==> src/rtl/axil_pkg.sv <==
// Shared types for the AXI4-Lite request arbiter: response codes and sequencer states.
package axil_pkg;

    localparam int unsigned STRB_WIDTH = 4;

    typedef enum logic [1:0] {
        OKAY   = 2'b00,
        EXOKAY = 2'b01,
        SLVERR = 2'b10,
        DECERR = 2'b11
    } resp_t;

    typedef enum logic [2:0] {
        IDLE,
        WR_ADDR_DATA,
        WR_RESP,
        RD_ADDR,
        RD_DATA
    } arb_state_t;

endpackage

==> src/rtl/rr_arbiter.sv <==
// Combinational round-robin pick: first set request at or above i_ptr, wrapping modulo N.
module rr_arbiter #(
    parameter int unsigned N  = 4,
    parameter int unsigned IW = (N > 1) ? $clog2(N) : 1
) (
    input  logic [N-1:0]  i_req,
    input  logic [IW-1:0] i_ptr,
    output logic [N-1:0]  o_grant,
    output logic [IW-1:0] o_idx
);

    logic [IW-1:0] w_pos;
    logic          w_found;

    always_comb begin
        o_grant = '0;
        o_idx   = '0;
        w_pos   = '0;
        w_found = 1'b0;
        for (int unsigned k = 0; k < N; k++) begin
            w_pos = IW'((32'(i_ptr) + k) % N);
            if (!w_found && i_req[w_pos]) begin
                o_grant[w_pos] = 1'b1;
                o_idx          = w_pos;
                w_found        = 1'b1;
            end
        end
    end

endmodule

==> src/rtl/axil_req_arbiter.sv <==
// Shares one AXI4-Lite slave between NUM_REQ requesters, one outstanding transaction at a time.
module axil_req_arbiter
    import axil_pkg::*;
#(
    parameter int unsigned NUM_REQ    = 4,
    parameter int unsigned DATA_WIDTH = 32,
    parameter int unsigned ADDR_WIDTH = 32
) (
    input  logic                             ACLK,
    input  logic                             ARESET,
    input  logic [NUM_REQ-1:0]               req_valid,
    input  logic [NUM_REQ-1:0]               req_write,
    input  logic [NUM_REQ*ADDR_WIDTH-1:0]    req_addr,
    input  logic [NUM_REQ*DATA_WIDTH-1:0]    req_wdata,
    input  logic [NUM_REQ*STRB_WIDTH-1:0]    req_wstrb,
    output logic [NUM_REQ-1:0]               req_ready,
    output logic [NUM_REQ-1:0]               rsp_valid,
    output logic [DATA_WIDTH-1:0]            rsp_rdata,
    output logic [1:0]                       rsp_resp,
    output logic [ADDR_WIDTH-1:0]            M_AWADDR,
    output logic                             M_AWVALID,
    input  logic                             M_AWREADY,
    output logic [DATA_WIDTH-1:0]            M_WDATA,
    output logic [STRB_WIDTH-1:0]            M_WSTRB,
    output logic                             M_WVALID,
    input  logic                             M_WREADY,
    input  logic [1:0]                       M_BRESP,
    input  logic                             M_BVALID,
    output logic                             M_BREADY,
    output logic [ADDR_WIDTH-1:0]            M_ARADDR,
    output logic                             M_ARVALID,
    input  logic                             M_ARREADY,
    input  logic [DATA_WIDTH-1:0]            M_RDATA,
    input  logic [1:0]                       M_RRESP,
    input  logic                             M_RVALID,
    output logic                             M_RREADY
);

    localparam int unsigned IW = (NUM_REQ > 1) ? $clog2(NUM_REQ) : 1;

    arb_state_t              r_state;
    arb_state_t              w_next;
    logic [IW-1:0]           r_rr_ptr;
    logic [IW-1:0]           r_gnt_idx;
    logic [ADDR_WIDTH-1:0]   r_addr;
    logic [DATA_WIDTH-1:0]   r_wdata;
    logic [STRB_WIDTH-1:0]   r_wstrb;
    logic                    r_aw_done;
    logic                    r_w_done;
    logic [NUM_REQ-1:0]      r_rsp_valid;
    logic [DATA_WIDTH-1:0]   r_rsp_rdata;
    logic [1:0]              r_rsp_resp;
    logic [NUM_REQ-1:0]      w_grant;
    logic [IW-1:0]           w_gidx;
    logic                    w_accept;

    rr_arbiter #(
        .N  (NUM_REQ),
        .IW (IW)
    ) u_rr (
        .i_req   (req_valid),
        .i_ptr   (r_rr_ptr),
        .o_grant (w_grant),
        .o_idx   (w_gidx)
    );

    assign M_AWADDR  = r_addr;
    assign M_ARADDR  = r_addr;
    assign M_WDATA   = r_wdata;
    assign M_WSTRB   = r_wstrb;
    assign rsp_valid = r_rsp_valid;
    assign rsp_rdata = r_rsp_rdata;
    assign rsp_resp  = r_rsp_resp;

    always_comb begin
        w_next    = r_state;
        w_accept  = 1'b0;
        req_ready = '0;
        M_AWVALID = 1'b0;
        M_WVALID  = 1'b0;
        M_BREADY  = 1'b0;
        M_ARVALID = 1'b0;
        M_RREADY  = 1'b0;
        case (r_state)
            IDLE: begin
                // Gate with reset so no accept pulse escapes while the registers are held.
                if (|req_valid && !ARESET) begin
                    w_accept  = 1'b1;
                    req_ready = w_grant;
                    w_next    = req_write[w_gidx] ? WR_ADDR_DATA : RD_ADDR;
                end
            end
            WR_ADDR_DATA: begin
                M_AWVALID = !r_aw_done;
                M_WVALID  = !r_w_done;
                if ((r_aw_done || M_AWREADY) && (r_w_done || M_WREADY))
                    w_next = WR_RESP;
            end
            WR_RESP: begin
                M_BREADY = 1'b1;
                if (M_BVALID)
                    w_next = IDLE;
            end
            RD_ADDR: begin
                M_ARVALID = 1'b1;
                if (M_ARREADY)
                    w_next = RD_DATA;
            end
            RD_DATA: begin
                M_RREADY = 1'b1;
                if (M_RVALID)
                    w_next = IDLE;
            end
            default: w_next = IDLE;
        endcase
    end

    always_ff @(posedge ACLK or posedge ARESET) begin
        if (ARESET) begin
            r_state     <= IDLE;
            r_rr_ptr    <= '0;
            r_gnt_idx   <= '0;
            r_addr      <= '0;
            r_wdata     <= '0;
            r_wstrb     <= '0;
            r_aw_done   <= 1'b0;
            r_w_done    <= 1'b0;
            r_rsp_valid <= '0;
            r_rsp_rdata <= '0;
            r_rsp_resp  <= '0;
        end else begin
            r_state     <= w_next;
            r_rsp_valid <= '0;
            if (w_accept) begin
                r_gnt_idx <= w_gidx;
                r_addr    <= req_addr[w_gidx*ADDR_WIDTH +: ADDR_WIDTH];
                r_wdata   <= req_wdata[w_gidx*DATA_WIDTH +: DATA_WIDTH];
                r_wstrb   <= req_wstrb[w_gidx*STRB_WIDTH +: STRB_WIDTH];
                r_aw_done <= 1'b0;
                r_w_done  <= 1'b0;
            end
            if (M_AWVALID && M_AWREADY)
                r_aw_done <= 1'b1;
            if (M_WVALID && M_WREADY)
                r_w_done <= 1'b1;
            if ((M_BREADY && M_BVALID) || (M_RREADY && M_RVALID)) begin
                r_rsp_valid[r_gnt_idx] <= 1'b1;
                r_rsp_rdata            <= M_RREADY ? M_RDATA : '0;
                r_rsp_resp             <= M_RREADY ? M_RRESP : M_BRESP;
                r_rr_ptr               <= (r_gnt_idx == IW'(NUM_REQ - 1)) ? '0 : r_gnt_idx + IW'(1);
            end
        end
    end

endmodule

==> config.mk <==
export PLATFORM = ihp-sg13g2
export DESIGN_NAME = axil_req_arbiter
export DESIGN_NICKNAME = d
export VERILOG_FILES = /design/src/rtl/axil_pkg.sv /design/src/rtl/rr_arbiter.sv /design/src/rtl/axil_req_arbiter.sv
export SDC_FILE = /design/constraint.sdc
export NUM_CORES = 1
export LEC_CHECK = 0
export BUFFER_PORTS_ARGS = -buffer_cell sg13g2_buf_4
export CORE_UTILIZATION = 45
export DETAILED_ROUTE_END_ITERATION = 6
export PLACE_DENSITY = 0.86
export RECOVER_POWER = 25
export SETUP_SLACK_MARGIN = 0.02
export SYNTH_ARGS = -nofsm -noshare
export SYNTH_HDL_FRONTEND = slang
export SYNTH_HIERARCHICAL = 1
export SYNTH_SLANG_ARGS = --single-unit
==> constraint.sdc <==
create_clock -name ACLK -period 3.7 [get_ports ACLK]
set_input_delay 0.37 -clock ACLK [delete_from_list [all_inputs] [get_ports ACLK]]
set_output_delay 0.37 -clock ACLK [all_outputs]
set_load 0.01 [all_outputs]
==> results of run 1 <==
==> metrics by stage <==
step	util, %	instances	hold slack [ns]
3_5_place_dp	69.7	934	0.295
4_1_cts	75.6	996	0.165
3_3_place_gp	69.7	934	0.293
6_report	74.7	996	0.183
5_1_grt	74.7	996	0.184
2_1_floorplan	-	467	0.277
==> cells in the mapped netlist, drive strengths merged <==
cell	count
or2	1
nor2b	6
a221oi	5
nor4	1
nor2	8
nand2	3
a22oi	1
and3	1
or3	1
xor2	1
dfrbpq	115
mux2	110
buf	67
nand2b	5
and2	37
inv	11
a21o	3
mux4	69
a21oi	6
nor3	9
o21ai	7
==> critical path, stage by stage, from the launching register on <==
cell      delay [ns]
dfrbpq_1        0.23
nand2b_1        0.12
o21ai_1         0.08
a221oi_1        0.57
buf_2           0.32
buf_1           0.37
mux4_1          0.33
mux2_1          0.12
==> layer usage <==
layer | vias to the layer above | wire length (um)
Metal5 | - | 0
Metal3 | 85 | 20500
Metal4 | 0 | 586
Metal1 | 2944 | -
Metal2 | 2808 | 20000
==> sequential cells by signal, summed over array words and instances (netlist names) <==
| signal | count |
|---|---|
| r_aw_done | 1 |
| rsp_valid | 4 |
| r_gnt_idx | 2 |
| r_w_done | 1 |
| M_WDATA | 32 |
| rsp_resp | 2 |
| rsp_rdata | 32 |
| r_state | 3 |
| M_WSTRB | 4 |
| M_ARADDR | 32 |
| r_rr_ptr | 2 |
==> power by group <==
part / internal [mW] / switching [mW] / total (mW)
Clock: 1.29 / 0.515 / 1.80
Sequential: 2.39 / 0.264 / 2.66
Combinational: 1.74 / 1.01 / 2.75
Total: 5.42 / 1.79 / 7.21
==> final cells by class <==
cell class / count / area, sq um
fill: 1001 / 6720
inverter: 11 / 65.3
sequential: 115 / 5630
timing repair buffer: 534 / 7070
clock buffer: 49 / 1500
clock inverter: 13 / 70.8
multi-input combinational: 274 / 5540
==> path summary, 6_finish.rpt <==
| path | startpoint | endpoint | slack [ns] | cells past startpoint |
|---|---|---|---|---|
| max in group asynchronous | ARESET | M_WDATA[28]$_DFFE_PP0P_ | 2.44 | 6 |
| max reg2reg | r_rr_ptr[0]$_DFFE_PP0P_ | M_ARADDR[8]$_DFFE_PP0P_ | 1.44 | 7 |
| min in group asynchronous | ARESET | rsp_rdata[16]$_DFFE_PP0P_ | 0.37 | 2 |
| min reg2reg | r_w_done$_DFFE_PP0P_ | r_w_done$_DFFE_PP0P_ | 0.31 | 2 |
| max | r_rr_ptr[0]$_DFFE_PP0P_ | M_ARADDR[8]$_DFFE_PP0P_ | 1.44 | 7 |
| min | M_WREADY | r_w_done$_DFFE_PP0P_ | 0.18 | 3 |
==> logic make-up after synthesis <==
| kind of cell | after synthesis | synth area share [%] |
|---|---|---|
| buffers and inverters | 78 | 8.01 |
| and+or+nand+nor | 72 | 5.46 |
| DFF | 115 | 46.3 |
| muxes | 179 | 38.1 |
| xor gates and xnor gates | 1 | 0.119 |
| AOI/OAI and AO/OA | 22 | 1.97 |
==> impl_metrics.toml, run 1 <==
[run_status]
status = "complete, but fails checks"
violations = "fanout limit"

[timing]
min_period_ns = 2.26
setup_viol = 0
relSlewSlack_pct = 72.4
hold_viol_final = 0
finClkSkew_ns = 0.0139
grt_setup_unrepaired = "false"
report.final.slew_viol_count = 0
setup_tns_ns = 0
worst_pin_slew_ns = 0.693
fin_crit_sh_pct = 61.2
fanout_violations = 1
final.setup.worst_slack_ns = 1.44
fmax_mhz = 442

[cts]
cts_tree = "done"
cts_root_buffer = "buf_8"
clock_path_buffers = 3
cts_buffers = 49
post_cts_resized = 0
clk_latency_ns = 0.37
ctsHoldBuffers = 0
postCtsSetupBuffers = 0
clock-sinks = 115
cts_htree_levels = 5
clkTransAtPathRegs_ns = 0.02

[logic_synthesis]
synth.avg_cell_area_sq_um = 26.0
synth-seq-cells = 115
netlist-cell-type-count = 29
yosysSeqAreaShare_pct = 46.3
yosysTopAreaCell = "dfrbpq_1"
netlist_area_sq_um = 12200
syn-num-nets = 790
yosysTopAreaCellShare_pct = 46.3
synthCells = 467
synth_warnings = 4
netlist_top_cells_area = "dfrbpq_1, mux4_1, mux2_1, and2_1, buf_1"

[floorplanning]
io_pins = 470
die_h_um = 199
coreArea_sq_um = 26600
fp-row-count = 43
die_w_um = 199
start_util_pct = 45.7
num_tap_cells = 0
dieArea_sq_um = 39800

[route]
routed_wl_um = 41100
wl_per_cell_um = 41.3
drcViolationCount = 0
num_vias = 5837
drt_iter0_drc = 301
vias_per_cell = 5.86
drt_pre_antenna_iters = 4
postRouteAntennaNets = 0

[placement]
io_buffers = 469
place.gp.congestion = 0.768
dpl_cell_area_sq_um = 18500
place_ws_ns = 1.27
dp_hpwl_um = 35600

[global_routing]
busiest_layer = "Metal2"
grt_pass1_vias = 6709
grt-ovfl-total = 0
grt_pass1_wl_um = 57600
grt_max_degree = 17
antenna_found_initial = 0
use_metal4_pct = 0.145
grt_usage_pct = 13.5
metal2_usage_pct = 30.6
metal3_usage_pct = 23.8

[finish]
final_common_cell = "buf_4"
antennaDiodeCount = 0
final_layout_size_suffix_gt1_share_pct = 49.4
final_cell_mix = "buf_4, dfrbpq_1, mux2_1"
finalNetCount = 1308
syn2layout_area_growth_pct = 63.5
post-route-cell-area_sq_um = 19900

[worst_setup_path]
critical_path.max_fanout = 8
critPathLaunchType = "flip-flop"
arrival_ns = 2.51
required_ns = 3.94
criticalPathCategory = "reg -> reg"
worst_setup_path_end_kind = "flip-flop"

[pwr]
ir_drop_mv = 2.32
p_leak_nw = 659
p_per_area_nw_per_um2 = 363
finalPower_mw = 7.21

[flow_run]
max_cap_violations = 0

[hold_path]
min_path_type = "in -> reg"
Note: power is estimated with default switching activity, not from simulation.
==> run 2: changes to the inputs <==
Clock period 3.7 ns to 2.23 ns, I/O delays scaled along.
==> run 2 against run 1 <==
The flow still finishes with violations (fanout limit); die area is the same; first-iteration DRC count grew 5.6%; via count shrank 0.70%; sequential cell count unchanged; combinational power up 75%; clock skew increased by 0.0027 ns; fmax increased by 21%; design area increased by 2.2%; critical path type unchanged.
==> impl_metrics.toml, run 2 (synthesis results as in run 1) <==
[run_status]
status = "complete, but fails checks"
violations = "fanout limit"

[cts]
cts_htree_levels = 5
cts_root_buffer = "buf_8"
clock-sinks = 115
clkTransAtPathRegs_ns = 0.02
clock_path_buffers = 3
cts_tree = "done"
cts_buffers = 49
clk_latency_ns = 0.37

[placement]
io_buffers = 469
place_ws_ns = 0.337
dp_hpwl_um = 35800
place.gp.congestion = 0.758

[worst_setup_path]
required_ns = 2.47
critical_path.max_fanout = 8
criticalPathCategory = "reg -> reg"
worst_setup_path_end_kind = "flip-flop"
critPathLaunchType = "flip-flop"
arrival_ns = 2.11

[hold_path]
min_path_type = "in -> reg"

[global_routing]
grt-ovfl-total = 0
grt_usage_pct = 13.7
use_metal4_pct = 0.145
busiest_layer = "Metal2"
metal2_usage_pct = 31.5
metal3_usage_pct = 23.8
antenna_found_initial = 0
grt_pass1_vias = 6683
grt_max_degree = 17
grt_pass1_wl_um = 58500

[floorplanning]
num_tap_cells = 0
coreArea_sq_um = 26600
start_util_pct = 45.7
dieArea_sq_um = 39800
die_w_um = 199
die_h_um = 199
fp-row-count = 43
io_pins = 470

[timing]
fanout_violations = 1
fmax_mhz = 534
fin_crit_sh_pct = 83.9
min_period_ns = 1.87
setup_viol = 0
report.final.slew_viol_count = 0
hold_viol_final = 0
relSlewSlack_pct = 78.5
grt_setup_unrepaired = "false"
finClkSkew_ns = 0.0166
setup_tns_ns = 0
final.setup.worst_slack_ns = 0.358
worst_pin_slew_ns = 0.538

[finish]
final_layout_size_suffix_gt1_share_pct = 54.7
syn2layout_area_growth_pct = 67.1
finalNetCount = 1315
final_cell_mix = "buf_4, dfrbpq_1, mux2_1"
final_common_cell = "buf_4"
n_fill_cell = 950
antennaDiodeCount = 0
fin_util_pct = 76.4

[pwr]
p_per_area_nw_per_um2 = 602
pwr-share-clk_pct = 24.4
pwr-share-comb_pct = 39.2
p_sw_mw = 3.01
ir_drop_mv = 3.27
power.internal_mw = 9.22
p_sw_share_pct = 24.6
pwr-share-seq_pct = 36.4
p_leak_nw = 650

[route]
num_vias = 5796
vias_per_cell = 5.78
postRouteAntennaNets = 0
drcViolationCount = 0
drt_pre_antenna_iters = 4
wl_per_cell_um = 41.4
routed_wl_um = 41500
drt_iter0_drc = 318

[flow_run]
max_cap_violations = 0
## run 2: changes by cell type in the layout (fill, tap and decap cells not counted)
cell,delta
buf_2,+8
buf_4,+42
buf_1,-43
nor3_1,-1
buf_8,+6
dlygate4sd2_1,-7
nor3_2,+1
dlygate4sd3_1,+1
## run 2: timing repair
action / in CTS / in global routing
resized for setup: 0 / 0
hold buffers: 0 / 1
hold endpoints to repair: 0 / 1
setup buffers: 0 / 0
## run 2: path summary, 6_finish.rpt
kind                                          from                   endpoint  slack [ns]  cells after the start
max                        r_rr_ptr[1]$_DFFE_PP0P_    M_ARADDR[8]$_DFFE_PP0P_        0.36                      8
min                                       M_RVALID     r_state[2]$_DFFE_PP0P_        0.07                      3
max reg2reg                r_rr_ptr[1]$_DFFE_PP0P_    M_ARADDR[8]$_DFFE_PP0P_        0.36                      8
min reg2reg                   r_w_done$_DFFE_PP0P_       r_w_done$_DFFE_PP0P_        0.31                      2
max in group asynchronous                   ARESET  rsp_rdata[27]$_DFFE_PP0P_        1.09                      5
min in group asynchronous                   ARESET      r_aw_done$_DFFE_PP0P_        0.37                      2
## run 2: power by group through the flow
stage | sequential [mW] | clock [mW] | combinational (mW)
after floorplan | 4.41 | 0 | 2.86
after global placement | 4.42 | 0 | 4.71
after detailed placement | 4.44 | 0 | 4.81
after CTS | 4.44 | 3.00 | 4.82
after global routing | 4.52 | 3.13 | 5.04
final | 4.45 | 2.99 | 4.80
## run 2: cell type report
type                            instances  area (sq um)  share of cell area (%)
Timing Repair Buffer                  541          7490                    36.9
Sequential cell                       115          5630                    27.7
Multi-Input combinational cell        274          5550                    27.3
Clock buffer                           49          1500                    7.40
Clock inverter                         13          70.8                   0.348
Inverter                               11          65.3                   0.321
## run 2: stage by stage
stage                     power, mW  instance area, sq um  hold WS, ns  std cells
final                          12.2                 20300       0.0674       1003
after global routing           12.7                 20300       0.0292       1003
after CTS                      12.3                 20300       0.0242       1002
after detailed placement       9.25                 18700        0.303        940
after global placement         9.13                 18700        0.295        940
after floorplan                7.27                 12200        0.277        467
## run 2: layer usage
layer	wire, um	vias to the layer above	part of all wire [%]
Metal5	0	-	0
Metal4	655	0	1.6
Metal3	20600	88	50
Metal2	20300	2754	49
Metal1	-	2954	-
## run 2: worst max-delay path: stages, from the launching register on
cell	delay, ns
dfrbpq_1	0.23
buf_1	0.16
a21oi_1	0.11
o21ai_1	0.07
a21oi_1	0.43
buf_8	0.21
buf_1	0.21
mux4_1	0.20
mux2_1	0.12
==> run 3: changes to the inputs <==
Settings changed: CORE_UTILIZATION 45 to 41, PLACE_DENSITY 0.86 to 0.83.
Clock period 2.23 ns to 1.7 ns, I/O delays scaled along.
==> run 3 against run 2 <==
The run still ends with fanout limit unresolved; clock skew is 0.013 ns lower; total power is 30% higher; wire length is 6.3% lower; critical path type is now reg -> out; largest cell class unchanged.
==> impl_metrics.toml, run 3 (synthesis results as in run 1) <==
[cts]
clkTransAtPathRegs_ns = 0.02
cts_tree = "done"
clock_path_buffers = 3
clk_latency_ns = 0.36
cts_htree_levels = 5
cts_root_buffer = "buf_8"
clock-sinks = 115
cts_buffers = 49

[pwr]
p_sw_share_pct = 24.0
finalPower_mw = 15.9
pwr-share-seq_pct = 36.2
pwr-share-clk_pct = 24.5
p_per_area_nw_per_um2 = 783
ir_drop_mv = 10.6
power.internal_mw = 12.1
p_sw_mw = 3.83
pwr-share-comb_pct = 39.4
p_leak_nw = 799

[timing]
grt_setup_unrepaired = "false"
min_period_ns = 1.53
fanout_violations = 1
report.final.slew_viol_count = 0
finClkSkew_ns = 0.00394
setup_viol = 0
relSlewSlack_pct = 89.7
worst_pin_slew_ns = 0.257
setup_tns_ns = 0
fin_crit_sh_pct = 90.0
fmax_mhz = 654
hold_viol_final = 0

[hold_path]
min_path_type = "in -> reg"
hold_depth = 3

[floorplanning]
io_pins = 470
dieArea_sq_um = 42900
die_w_um = 207
die_h_um = 207
fp-row-count = 45
start_util_pct = 41.6
coreArea_sq_um = 29200
num_tap_cells = 0

[finish]
final_layout_size_suffix_gt1_share_pct = 55.0
syn2layout_area_growth_pct = 67.4
final_cell_mix = "buf_4, dfrbpq_1, mux2_1"
n_fill_cell = 1216
finalNetCount = 1319
final_common_cell = "buf_4"
antennaDiodeCount = 0
fin_util_pct = 69.6

[route]
postRouteAntennaNets = 0
routed_wl_um = 38900
vias_per_cell = 5.60
drt_pre_antenna_iters = 4
wl_metal3_um = 19200
num_vias = 5642
drcViolationCount = 0
metal4_length_um = 375
drt_iter0_drc = 211
metal2Wirelength_um = 19300
wl_per_cell_um = 38.6

[run_status]
violations = "fanout limit"
status = "complete, but fails checks"

[worst_setup_path]
criticalPathCategory = "reg -> out"
required_ns = 1.53
worst_setup_path_end_kind = "output port"
arrival_ns = 1.36
critical_path.max_fanout = 8
critPathLaunchType = "flip-flop"
path_cells = "or2_2, nor3_2, and2_2, buf_2, and2_1, buf_4"
critPathMaxStageDelay_ns = 0.21
rr_worst_depth = 7
cp_slowest_cell = "dfrbpq_1"

[global_routing]
grt_usage_pct = 11.8
grt_pass1_wl_um = 54400
grt_pass1_vias = 6448
antenna_found_initial = 0
grt_max_degree = 17
grt-ovfl-total = 0

[placement]
dp_hpwl_um = 32900
io_buffers = 469
place.gp.congestion = 0.676

[flow_run]
max_cap_violations = 0
-- run 3: final cells by class --
type                            count  area [sq um]  share of cell area (%)
Clock buffer                       49          1500                    7.39
Clock inverter                     13          70.8                   0.348
Inverter                           11          65.3                   0.321
Multi-Input combinational cell    274          5550                    27.3
Sequential cell                   115          5630                    27.7
Timing Repair Buffer              545          7530                    37.0
-- run 3: worst paths after layout --
| check | startpoint | to | slack, ns |
|---|---|---|---|
| hold reg to reg | r_w_done$_DFFE_PP0P_ | r_w_done$_DFFE_PP0P_ | 0.31 |
| hold / removal | M_RVALID | r_state[2]$_DFFE_PP0P_ | 0.02 |
| setup / recovery | r_state[2]$_DFFE_PP0P_ | req_ready[3] | 0.17 |
| min in group asynchronous | ARESET | r_state[1]$_DFFE_PP0P_ | 0.18 |
| setup reg to reg | r_rr_ptr[0]$_DFFE_PP0P_ | M_ARADDR[27]$_DFFE_PP0P_ | 0.22 |
| max in group asynchronous | ARESET | M_WDATA[6]$_DFFE_PP0P_ | 0.88 |
-- run 3: power by group through the flow --
stage	Clock [mW]	Sequential, mW	Combinational, mW
2_1_floorplan	0	5.78	3.75
3_3_place_gp	0	5.78	6.19
3_5_place_dp	0	5.78	6.29
4_1_cts	3.92	5.78	6.31
5_1_grt	4.07	5.87	6.60
6_report	3.90	5.77	6.27
-- run 3: critical path: cells and delay by family, from the launching register on --
kind,cells,cell delay [ns]
buffers and inverters,2,0.23
flip-flops,1,0.21
AND/OR/NAND/NOR,4,0.55
-- run 3: timing repair --
action                                 in CTS  in global routing
hold buffers                                1                  0
gates resized for setup                     1                  1
setup buffers                               0                  1
endpoints found under the hold margin       1                  0
setup endpoints to repair                   3                  4
-- run 3: layer usage --
layer   share of wire [%]  track usage, %
Metal3                 49            20.6
Metal4               0.97          0.0828
Metal5                  0               0
Metal2                 50            26.9
-- run 3: metrics by stage --
step                cells  area [sq um]  setup slack, ns  hold slack (ns)
finish               1007         20400            0.170           0.0219
global route         1007         20400           0.0808          0.00743
CTS                  1006         20400           0.0482         0.000843
detailed placement    943         18800            0.206            0.310
global placement      943         18800            0.240            0.294
floorplan             467         12200            0.274            0.266
